$ cat src/rtl/enigma_pkg.sv
// Shared Enigma types: letter encoding and the key sequencer state set.
package enigma_pkg;

    localparam int unsigned LETTER_W = 5;
    localparam int unsigned ALPHABET = 26;

    typedef logic [LETTER_W-1:0] letter_t;

    typedef enum logic [2:0] {
        KsIdle   = 3'd0,
        KsLoad   = 3'd1,
        KsStep   = 3'd2,
        KsSettle = 3'd3,
        KsStart  = 3'd4,
        KsWait   = 3'd5,
        KsOut    = 3'd6
    } keyseq_state_t;

    function automatic logic letter_ok(letter_t l);
        return l < letter_t'(ALPHABET);
    endfunction

endpackage

$ cat src/rtl/key_sequencer_if.sv
// Keypress input, ciphertext output and cipher datapath handshakes of the key sequencer.
interface key_sequencer_if;
    import enigma_pkg::*;

    logic    in_valid;
    logic    in_ready;
    letter_t in_letter;

    logic    out_valid;
    logic    out_ready;
    letter_t out_letter;

    logic    cipher_start;
    letter_t cipher_letter;
    logic    cipher_done;
    letter_t cipher_result;

    modport master (
        input  in_valid, in_letter, out_ready, cipher_done, cipher_result,
        output in_ready, out_valid, out_letter, cipher_start, cipher_letter
    );

    modport slave (
        output in_valid, in_letter, out_ready, cipher_done, cipher_result,
        input  in_ready, out_valid, out_letter, cipher_start, cipher_letter
    );

endinterface

$ cat src/rtl/key_sequencer.sv
// Per-keypress control: steps the rotors, runs the cipher datapath under a watchdog and
// hands the ciphertext back, counting completed letters.
module key_sequencer
    import enigma_pkg::*;
#(
    parameter int unsigned TIMEOUT_CYCLES = 64
) (
    input  logic            clk,
    input  logic            rst,
    key_sequencer_if.master bus,
    input  logic            load_req,
    output logic            load_pulse,
    output logic            step_pulse,
    output logic            busy,
    output logic            err_letter,
    output logic            err_timeout,
    output logic [15:0]     letter_count
);

    localparam int unsigned     WD_W    = $clog2(TIMEOUT_CYCLES);
    localparam logic [WD_W-1:0] WD_LAST = WD_W'(TIMEOUT_CYCLES - 1);

    localparam logic [2:0] S_IDLE   = KsIdle;
    localparam logic [2:0] S_LOAD   = KsLoad;
    localparam logic [2:0] S_STEP   = KsStep;
    localparam logic [2:0] S_SETTLE = KsSettle;
    localparam logic [2:0] S_START  = KsStart;
    localparam logic [2:0] S_WAIT   = KsWait;
    localparam logic [2:0] S_OUT    = KsOut;

    logic [2:0]      r_state;
    logic [2:0]      w_state_next;
    letter_t         r_cipher_letter;
    letter_t         r_out_letter;
    logic [15:0]     r_count;
    logic [WD_W-1:0] r_wd;
    logic            r_err_letter;
    logic            r_err_timeout;

    logic w_accept;
    logic w_letter_ok;
    logic w_timeout;

    assign w_accept    = (r_state == S_IDLE) && !load_req && bus.in_valid;
    assign w_letter_ok = letter_ok(bus.in_letter);
    // Done in the expiry cycle wins, so the watchdog only fires without done.
    assign w_timeout   = (r_state == S_WAIT) && !bus.cipher_done && (r_wd == WD_LAST);

    always_comb begin
        w_state_next = r_state;
        case (r_state)
            S_IDLE: begin
                if (load_req) begin
                    w_state_next = S_LOAD;
                end else if (bus.in_valid && w_letter_ok) begin
                    w_state_next = S_STEP;
                end
            end
            S_LOAD:   w_state_next = S_IDLE;
            S_STEP:   w_state_next = S_SETTLE;
            S_SETTLE: w_state_next = S_START;
            S_START:  w_state_next = S_WAIT;
            S_WAIT: begin
                if (bus.cipher_done) begin
                    w_state_next = S_OUT;
                end else if (w_timeout) begin
                    w_state_next = S_IDLE;
                end
            end
            S_OUT: begin
                if (bus.out_ready) begin
                    w_state_next = S_IDLE;
                end
            end
            default:  w_state_next = S_IDLE;
        endcase
    end

    always_ff @(posedge clk or posedge rst) begin
        if (rst) begin
            r_state         <= S_IDLE;
            r_cipher_letter <= '0;
            r_out_letter    <= '0;
            r_count         <= '0;
            r_wd            <= '0;
            r_err_letter    <= 1'b0;
            r_err_timeout   <= 1'b0;
        end else begin
            r_state       <= w_state_next;
            r_err_letter  <= w_accept && !w_letter_ok;
            r_err_timeout <= w_timeout;
            if (w_accept && w_letter_ok) begin
                r_cipher_letter <= bus.in_letter;
            end
            if (r_state == S_START) begin
                r_wd <= '0;
            end else if (r_state == S_WAIT && !bus.cipher_done) begin
                r_wd <= r_wd + WD_W'(1);
            end
            if (r_state == S_WAIT && bus.cipher_done) begin
                r_out_letter <= bus.cipher_result;
            end
            if (r_state == S_LOAD) begin
                r_count <= '0;
            end else if (r_state == S_OUT && bus.out_ready) begin
                r_count <= r_count + 16'd1;
            end
        end
    end

    assign bus.in_ready      = (r_state == S_IDLE) && !load_req;
    assign bus.out_valid     = (r_state == S_OUT);
    assign bus.out_letter    = r_out_letter;
    assign bus.cipher_start  = (r_state == S_START);
    assign bus.cipher_letter = r_cipher_letter;

    assign load_pulse   = (r_state == S_LOAD);
    assign step_pulse   = (r_state == S_STEP);
    assign busy         = (r_state != S_IDLE);
    assign err_letter   = r_err_letter;
    assign err_timeout  = r_err_timeout;
    assign letter_count = r_count;

endmodule

$ cat src/flat_wrapper.sv
// flat-port wrapper written by rule: the top's interface ports become plain ports
module key_sequencer_flat import enigma_pkg::*;
#(
    parameter int unsigned TIMEOUT_CYCLES = 64
)
  (clk, rst, load_req, load_pulse, step_pulse, busy, err_letter, err_timeout, letter_count, bus_in_valid, bus_in_letter, bus_out_ready, bus_cipher_done, bus_cipher_result, bus_in_ready, bus_out_valid, bus_out_letter, bus_cipher_start, bus_cipher_letter);
  key_sequencer_if bus_i ();
  input  logic clk;
  input  logic rst;
  input  logic load_req;
  output logic load_pulse;
  output logic step_pulse;
  output logic busy;
  output logic err_letter;
  output logic err_timeout;
  output logic [15:0] letter_count;
  input wire logic [$bits(bus_i.in_valid)-1:0] bus_in_valid;
  input wire logic [$bits(bus_i.in_letter)-1:0] bus_in_letter;
  input wire logic [$bits(bus_i.out_ready)-1:0] bus_out_ready;
  input wire logic [$bits(bus_i.cipher_done)-1:0] bus_cipher_done;
  input wire logic [$bits(bus_i.cipher_result)-1:0] bus_cipher_result;
  output wire logic [$bits(bus_i.in_ready)-1:0] bus_in_ready;
  output wire logic [$bits(bus_i.out_valid)-1:0] bus_out_valid;
  output wire logic [$bits(bus_i.out_letter)-1:0] bus_out_letter;
  output wire logic [$bits(bus_i.cipher_start)-1:0] bus_cipher_start;
  output wire logic [$bits(bus_i.cipher_letter)-1:0] bus_cipher_letter;
  assign bus_i.in_valid = bus_in_valid;
  assign bus_i.in_letter = bus_in_letter;
  assign bus_i.out_ready = bus_out_ready;
  assign bus_i.cipher_done = bus_cipher_done;
  assign bus_i.cipher_result = bus_cipher_result;
  assign bus_in_ready = bus_i.in_ready;
  assign bus_out_valid = bus_i.out_valid;
  assign bus_out_letter = bus_i.out_letter;
  assign bus_cipher_start = bus_i.cipher_start;
  assign bus_cipher_letter = bus_i.cipher_letter;
  key_sequencer #(.TIMEOUT_CYCLES(TIMEOUT_CYCLES)) u_core (.clk(clk), .rst(rst), .bus(bus_i), .load_req(load_req), .load_pulse(load_pulse), .step_pulse(step_pulse), .busy(busy), .err_letter(err_letter), .err_timeout(err_timeout), .letter_count(letter_count));
endmodule
$ cat config.mk
export PLATFORM = asap7
export DESIGN_NAME = key_sequencer_flat
export DESIGN_NICKNAME = d
export VERILOG_FILES = /design/src/rtl/enigma_pkg.sv /design/src/rtl/key_sequencer_if.sv /design/src/rtl/key_sequencer.sv /design/src/flat_wrapper.sv
export SDC_FILE = /design/constraint.sdc
export NUM_CORES = 1
export LEC_CHECK = 0
export ABC_AREA = 1
export BUFFER_PORTS_ARGS = -buffer_cell BUFx2_ASAP7_75t_R
export CAP_MARGIN = 20
export CORE_MARGIN = 0.75
export CORE_UTILIZATION = 60
export CORNER = TC
export DETAILED_ROUTE_END_ITERATION = 16
export PLACE_DENSITY = 0.95
export SETUP_SLACK_MARGIN = 5.0
export SLEW_MARGIN = 20
export SYNTH_ARGS = -nofsm -noshare
export SYNTH_HDL_FRONTEND = slang
export SYNTH_SLANG_ARGS = --single-unit
$ cat constraint.sdc
# times in ps, capacitances in fF
create_clock -name clk -period 697 [get_ports clk]
set_input_delay 174.25 -clock clk [delete_from_list [all_inputs] [get_ports clk]]
set_output_delay 174.25 -clock clk [all_outputs]
set_load 1 [all_outputs]
; ---- After elaboration in Yosys (flattened, before gate mapping)
; Index checks and enable logic that the tools add are counted.
[op_classes]
n_addsub = 2
n_lt_le_gt_ge = 1
n_eq_ne = 10
muxes = 10
reduce_logical = 17
[op_table]
columns = operator, n
row1 = 16-bit 2-to-1 mux, 2
row2 = 3-bit one-hot mux with 6 select lines, 1
row3 = 16-bit by 1-bit adder with 16-bit output (second input constant), 1
row4 = 3-bit 2-to-1 mux, 5
row5 = 6-bit 2-to-1 mux, 2
row6 = 3-bit equality test (second input constant), 3
row7 = 1-bit logical AND, 9
row8 = 6-bit by 1-bit adder with 6-bit output (second input constant), 1
row9 = 3-bit by 2-bit equality test with 1-bit output (second input constant), 2
row10 = 6-bit equality test (second input constant), 1
row11 = 5-bit less-than comparator (second input constant), 1
row12 = 2-bit nonzero test, 2
row13 = 3-bit by 1-bit equality test with 1-bit output (second input constant), 1
row14 = 1-bit logical NOT, 3
row15 = 3-bit logical NOT, 1
row16 = 3-bit by 2-bit inequality test with 1-bit output (second input constant), 1
row17 = 3-bit inequality test (second input constant), 1
row18 = 3-bit AND reduction, 1
row19 = 3-bit nonzero test, 1
row20 = 2-bit inequality test (second input constant), 1
[totals]
register_bits = 37
input_bits = 16
output_inout_bits = 34

; ---- Logic depth before layout (Yosys ltp)
; Gate-level depths: netlist of the first run.
[logic_depth]
word_depth = 6
ltp_mapped = 8
mapped_depth_nobuf = 7

; ---- Least setup slack after synthesis of the first run
; Ideal clock, no wire load.
[synth_timing]
path_type = input -> output
startpoint = in load_req
endpoint = out bus_in_ready
arrival_ps = 233.9
slack_ps = 288.9
path_stages = 2
n_path_buf = 0
path_cell_list = OR3x1 > INVx1
[synth_via]
elab_chain_cells = 2
[synth_rtl]
columns = element, line
row1 = "start, declared", flat_wrapper.sv:10  ; input logic load_req;
row2 = 1-bit logical NOT, key_sequencer.sv:111  ; assign bus.in_ready = (r_state == S_IDLE) && !load_req;
row3 = 1-bit logical AND, key_sequencer.sv:111
row4 = "end, declared", flat_wrapper.sv:22  ; output wire logic [$bits(bus_i.in_ready)-1:0] bus_in_ready;
; No other way between the ends.

; ---- Worst setup path after layout of the first run
; Same ends and word-level chain as after synthesis.

==> impl_metrics.env, run 1 <==
export IMPL_leakage_nw=28.7
export IMPL_cts_tree="built"
export IMPL_vias=2295
export IMPL_cpPeakStageDelay_ps=41
export IMPL_grt_pass1_wl_um=975
export IMPL_clock_latency_ps=54
export IMPL_reg2reg_slack_ps=406
export IMPL_ir_drop_mv=1.94
export IMPL_numClockSinks=37
export IMPL_ys_types=33
export IMPL_required_ps=523
export IMPL_wl_per_cell_um=1.43
export IMPL_dp_hpwl_um=442
export IMPL_path_max_fanout=3
export IMPL_row_count=27
export IMPL_ys_seq_elements=37
export IMPL_root_buffer="BUFx2"
export IMPL_drv_slew=0
export IMPL_synthesis_area_um2=33.3
export IMPL_hold_path_startpoint="u_core.r_wd[2]$_DFFE_PP0P_"
export IMPL_worst_slew_pin_slew_ps=114
export IMPL_fillers=288
export IMPL_vias_per_cell=5.87
export IMPL_fin_skew_ps=4.72
export IMPL_grt_ovfl_total=0
export IMPL_cts_htree_levels=2
export IMPL_fp_dieH_um=8.95
export IMPL_timing_fmax_mhz=2190
export IMPL_syn_inst=247
export IMPL_dr_first_iter_drc_count=33
export IMPL_clkTransAtPathRegs_ps=37
export IMPL_status="finished clean"
export IMPL_fp_dieArea_um2=80.0
export IMPL_fin_nets=352
export IMPL_ys_async_sr_fraction_pct=100
export IMPL_routed_wl_m3_um=292
export IMPL_cts_buffers=5
export IMPL_cp_arrival_ps=283
export IMPL_worstRegToRegCells=5
export IMPL_reg2reg_from="u_core.r_state[2]$_DFFE_PP0P_"
export IMPL_m4_wirelength_um=53
export IMPL_p_int_mw=0.124
export IMPL_die_w_um=8.95
export IMPL_grt_pass1_vias=2308
export IMPL_hold_class="flop to flop"
export IMPL_ys_seq_area_share_pct=42.2
export IMPL_hold_ws_ps=67.2
export IMPL_seq_area_um2=14.0
export IMPL_holdPathStages=1
export IMPL_fin_crit_ps=457
export IMPL_cpMostUsedCell="BUFx2"
export IMPL_synth_ff_type="DFFASRHQNx1"
export IMPL_power_clock_fraction_pct=19.9
export IMPL_min_period_over_period_pct=65.6
export IMPL_p_switching_mw=0.0882
export IMPL_ys_warn_count=1
export IMPL_final_common_cell="BUFx2"
export IMPL_switching_share_pct=41.6
export IMPL_m2_length_um=193
export IMPL_clockBufferDepth=2
export IMPL_rsz0062_at_grt="false"
export IMPL_gp_congestion=0.548
export IMPL_routed_wl_um=558
export IMPL_pwr_density_cell_nw_per_um2=5260
export IMPL_setup_viol=0
export IMPL_area_growth_pct=21.2
export IMPL_start_util_pct=61.7
export IMPL_diodes=0
export IMPL_hold_buffers=0
export IMPL_slowest_stage="OR3x1"
export IMPL_postSynthAreaPerCell_um2=0.135
export IMPL_worstSetupEndpointType="output port"
export IMPL_gr_usage_all_layers_pct=9.47
export IMPL_maxSlewHeadroom_pct=64.4
export IMPL_hold_violations=0
export IMPL_maxCapViolations=0
export IMPL_crit_path_start_kind="primary input"
export IMPL_worstSetupPathType="primary input to output port"
export IMPL_crit_path_cell_trace="BUFx2 > OR3x1 > INVx1 > BUFx2"
export IMPL_cts_setup_buffers=0
export IMPL_pin_count=50
export IMPL_port_buffers=49
export IMPL_mostFrequentLayoutCells="54 x BUFx2, 43 x INVx1, 37 x DFFASRHQNx1, 37 x TIEHIx1, 32 x NOR2x1"
export IMPL_grt_max_degree=38
export IMPL_drc_errors=0
export IMPL_drive_above_1_share_pct=29.7
export IMPL_pwr_share_seq_pct=36.7
export IMPL_cts_resized_gates=0
export IMPL_finalSetupTns_ps=0
export IMPL_highest_layer="M5"
export IMPL_multi_input_area_um2=16.3
export IMPL_min_to="u_core.r_wd[2]$_DFFE_PP0P_"
export IMPL_critPathLaunch="load_req"
export IMPL_timing_rr_end="u_core.letter_count[4]$_DFFE_PP0P_"
export IMPL_ant_nets=0
export IMPL_dr_pass1_iters=4
export IMPL_p_comb_share_pct=43.4
export IMPL_core_um2=53.9
==> power by group through the flow <==
| stage | sequential, mW | clock, mW | combinational, mW |
|---|---|---|---|
| floorplan | 0.0779 | 0 | 0.0736 |
| global placement | 0.0790 | 0 | 0.0910 |
| detailed placement | 0.0795 | 0 | 0.0921 |
| CTS | 0.0778 | 0.0423 | 0.0925 |
| global route | 0.0788 | 0.0442 | 0.0977 |
| finish | 0.0778 | 0.0422 | 0.0921 |
==> critical path: cells and delay by family <==
family	cells	cell delay, ps
buffers and inverters	3	66
and+or+nand+nor	1	41
==> state kept, by name, indices dropped and copies added, names as in the netlist <==
signal                    flops
u_core.err_letter             1
u_core.err_timeout            1
u_core.r_state                3
u_core.bus.out_letter         5
u_core.bus.cipher_letter      5
u_core.r_wd                   6
u_core.letter_count          16
==> routing by layer <==
layer	global-route usage [%]	vias to the layer above
M7	0	-
M6	0	0
M1	-	906
M3	20.3	135
M2	20.1	1228
M4	3.10	26
M5	2.42	0
==> synthesized netlist by cell type (5+ instances only) <==
| master | instances | area share [%] |
|---|---|---|
| AND3x1 | 14 | 3.7 |
| AO21x1 | 20 | 5.3 |
| DFFASRHQNx1 | 37 | 42 |
| INVx1 | 43 | 5.7 |
| NAND2x1 | 24 | 6.3 |
| NAND2x2 | 5 | 2.2 |
| NOR2x1 | 32 | 8.4 |
| NOR2x2 | 13 | 5.7 |
| OA21x2 | 5 | 1.5 |
| OAI21x1 | 13 | 4.6 |
| OR3x1 | 7 | 1.8 |
==> worst max path at each step <==
stage	endpoint	cells after the start
2_1_floorplan	bus_in_ready	2
3_3_place_gp	bus_in_ready	4
3_5_place_dp	bus_in_ready	4
4_1_cts	bus_in_ready	4
5_1_grt	bus_in_ready	4
6_report	bus_in_ready	4
==> layout make-up <==
type / count / share of cell area, %
sequential: 37 / 34.8
multi-input combinational: 156 / 40.5
clock buffer: 7 / 1.92
clock inverter: 1 / 0.217
timing repair buffer: 50 / 9.07
tie: 37 / 4.01
inverter: 49 / 5.64
tap: 54 / 3.90
==> metrics by stage <==
stage | std cells | total power, mW | instance area, um^2 | setup WS [ps] | utilization (%)
floorplan | 283 | 0.152 | 34.8 | 289 | -
global placement | 383 | 0.170 | 39.5 | 247 | 73.2
detailed placement | 383 | 0.172 | 39.5 | 242 | 73.2
CTS | 391 | 0.213 | 40.3 | 242 | 74.8
global route | 391 | 0.221 | 40.3 | 239 | 74.8
finish | 391 | 0.212 | 40.3 | 240 | 74.8
==> cells by family (layout without fill, tap and decap cells) <==
group / after synthesis / count (layout) / synth area share, %
simple gates: 110 / 110 / 34.4
buf+inv: 53 / 107 / 8.68
compound gates: 44 / 44 / 13.6
flops: 37 / 37 / 42.2
xor+xnor: 2 / 2 / 0.964
other cells: 1 / 37 / 0.131
(Power assumes the default switching activity.)
==> run 2: changes to the inputs <==
- CORE_UTILIZATION: 60 -> 51
- PLACE_DENSITY: 0.95 -> 0.87
- clock period: 697 -> 400 ps (I/O delays scaled with it)
==> impl_metrics.env, run 2 (synthesis gave the netlist of run 1 again) <==
export IMPL_status="finished clean"
export IMPL_drive_above_1_share_pct=29.5
export IMPL_largest_register_ffs=16
export IMPL_row_count=29
export IMPL_maxSlewHeadroom_pct=54.9
export IMPL_drc_errors=0
export IMPL_final_common_cell="BUFx2"
export IMPL_die_w_um=9.58
export IMPL_drv_slew=0
export IMPL_fp_dieH_um=9.58
export IMPL_final_cells=394
export IMPL_fin_crit_ps=360
export IMPL_numClockSinks=37
export IMPL_gp_congestion=0.531
export IMPL_leakage_nw=28.4
export IMPL_dr_first_iter_drc_count=10
export IMPL_gr_usage_all_layers_pct=8.04
export IMPL_clock_latency_ps=52
export IMPL_cp_arrival_ps=260
export IMPL_p_total_mw=0.354
export IMPL_setup_viol=0
export IMPL_p_switching_mw=0.148
export IMPL_grt_pass1_vias=2238
export IMPL_path_max_fanout=7
export IMPL_grt_util_m2_pct=17.2
export IMPL_vias=2253
export IMPL_grt_busiest_layer="M2"
export IMPL_fin_nets=352
export IMPL_root_buffer="BUFx2"
export IMPL_worstSetupEndpointType="output port"
export IMPL_fin_skew_ps=4.65
export IMPL_core_um2=63.0
export IMPL_dr_pass1_iters=2
export IMPL_start_util_pct=52.8
export IMPL_m4_usage_pct=3.47
export IMPL_worstSetupPathType="flop to output port"
export IMPL_m3_usage_pct=16.5
export IMPL_fp_dieArea_um2=91.7
export IMPL_pwr_density_cell_nw_per_um2=8780
export IMPL_setup_ws_ps=40.4
export IMPL_p_comb_share_pct=45.4
export IMPL_cts_setup_buffers=0
export IMPL_switching_share_pct=42.0
export IMPL_cts_tree="built"
export IMPL_routed_wl_um=553
export IMPL_hold_buffers=0
export IMPL_required_ps=300
export IMPL_finalSetupTns_ps=0
export IMPL_wl_per_cell_um=1.40
export IMPL_grt_ovfl_total=0
export IMPL_clkTransAtPathRegs_ps=31
export IMPL_port_buffers=49
export IMPL_maxCapViolations=0
export IMPL_cts_htree_levels=2
export IMPL_hold_ws_ps=63.0
export IMPL_diodes=0
export IMPL_crit_path_start_kind="flop"
export IMPL_grt_max_degree=22
export IMPL_power_clock_fraction_pct=16.2
export IMPL_mostFrequentLayoutCells="55 x BUFx2, 43 x INVx1, 37 x DFFASRHQNx1, 37 x TIEHIx1, 32 x NOR2x1"
export IMPL_vias_per_cell=5.72
export IMPL_hold_class="primary input to flop"
export IMPL_grt_pass1_wl_um=948
export IMPL_cts_buffers=5
export IMPL_area_growth_pct=21.0
export IMPL_rsz0062_at_grt="false"
export IMPL_worst_slew_pin_slew_ps=144
export IMPL_ant_nets=0
export IMPL_hold_violations=0
export IMPL_min_period_over_period_pct=89.9
export IMPL_clockBufferDepth=2
export IMPL_pin_count=50
export IMPL_dp_hpwl_um=455
export IMPL_cts_resized_gates=0
export IMPL_post_place_ws_ps=94.9
export IMPL_timing_fmax_mhz=2780
export IMPL_ir_drop_mv=2.43
export IMPL_pwr_share_seq_pct=38.4
export IMPL_dp_cells=387
export IMPL_p_int_mw=0.205
## run 2: final timing paths
path | cells past startpoint | start | slack [ps] | endpoint
hold / removal | 2 | bus_in_valid | 63 | u_core.err_letter$_DFF_PP0_
setup / recovery | 4 | u_core.r_state[1]$_DFFE_PP0P_ | 40 | bus_in_ready
min in group asynchronous | 2 | rst | 77 | u_core.bus.cipher_letter[0]$_DFFE_PP0P_
hold reg to reg | 1 | u_core.r_wd[2]$_DFFE_PP0P_ | 67 | u_core.r_wd[2]$_DFFE_PP0P_
max in group asynchronous | 3 | rst | 237 | u_core.letter_count[10]$_DFFE_PP0P_
setup reg to reg | 5 | u_core.r_state[2]$_DFFE_PP0P_ | 109 | u_core.letter_count[4]$_DFFE_PP0P_
## run 2: worst max-delay path, stage by stage, from the launching register on
cell and delay (ps):
DFFASRHQNx1 88, NAND2x1 27, OR3x1 45, INVx1 23, BUFx2 24
## run 2: routing by layer
| metal | wire length [um] | vias up |
|---|---|---|
| M3 | 273 | 109 |
| M4 | 60 | 25 |
| M6 | 0 | 0 |
| M1 | - | 905 |
| M7 | 0 | - |
| M2 | 199 | 1214 |
| M5 | 20 | 0 |
## run 2: cell type report
cell class                      instances  area (um^2)
Tie cell                               37         1.62
Sequential cell                        37         14.0
Multi-Input combinational cell        156         16.3
Tap cell                               58         1.69
Fill cell                             343         22.7
Inverter                               49         2.27
Timing Repair Buffer                   50         3.72
Clock buffer                            7        0.612
## run 2: per-stage QoR
stage          utilization (%)  instance area (um^2)
4_1_cts                   63.9                  40.3
3_3_place_gp              62.9                  39.6
6_report                  63.9                  40.3
2_1_floorplan                -                  34.8
3_5_place_dp              62.9                  39.6
5_1_grt                   63.9                  40.3
## run 2: power by group through the flow
| stage | logic (mW) | clock network [mW] | registers (mW) |
|---|---|---|---|
| floorplan | 0.128 | 0 | 0.136 |
| global placement | 0.159 | 0 | 0.138 |
| detailed placement | 0.161 | 0 | 0.139 |
| CTS | 0.162 | 0.0579 | 0.136 |
| global route | 0.171 | 0.0609 | 0.137 |
| finish | 0.161 | 0.0573 | 0.136 |
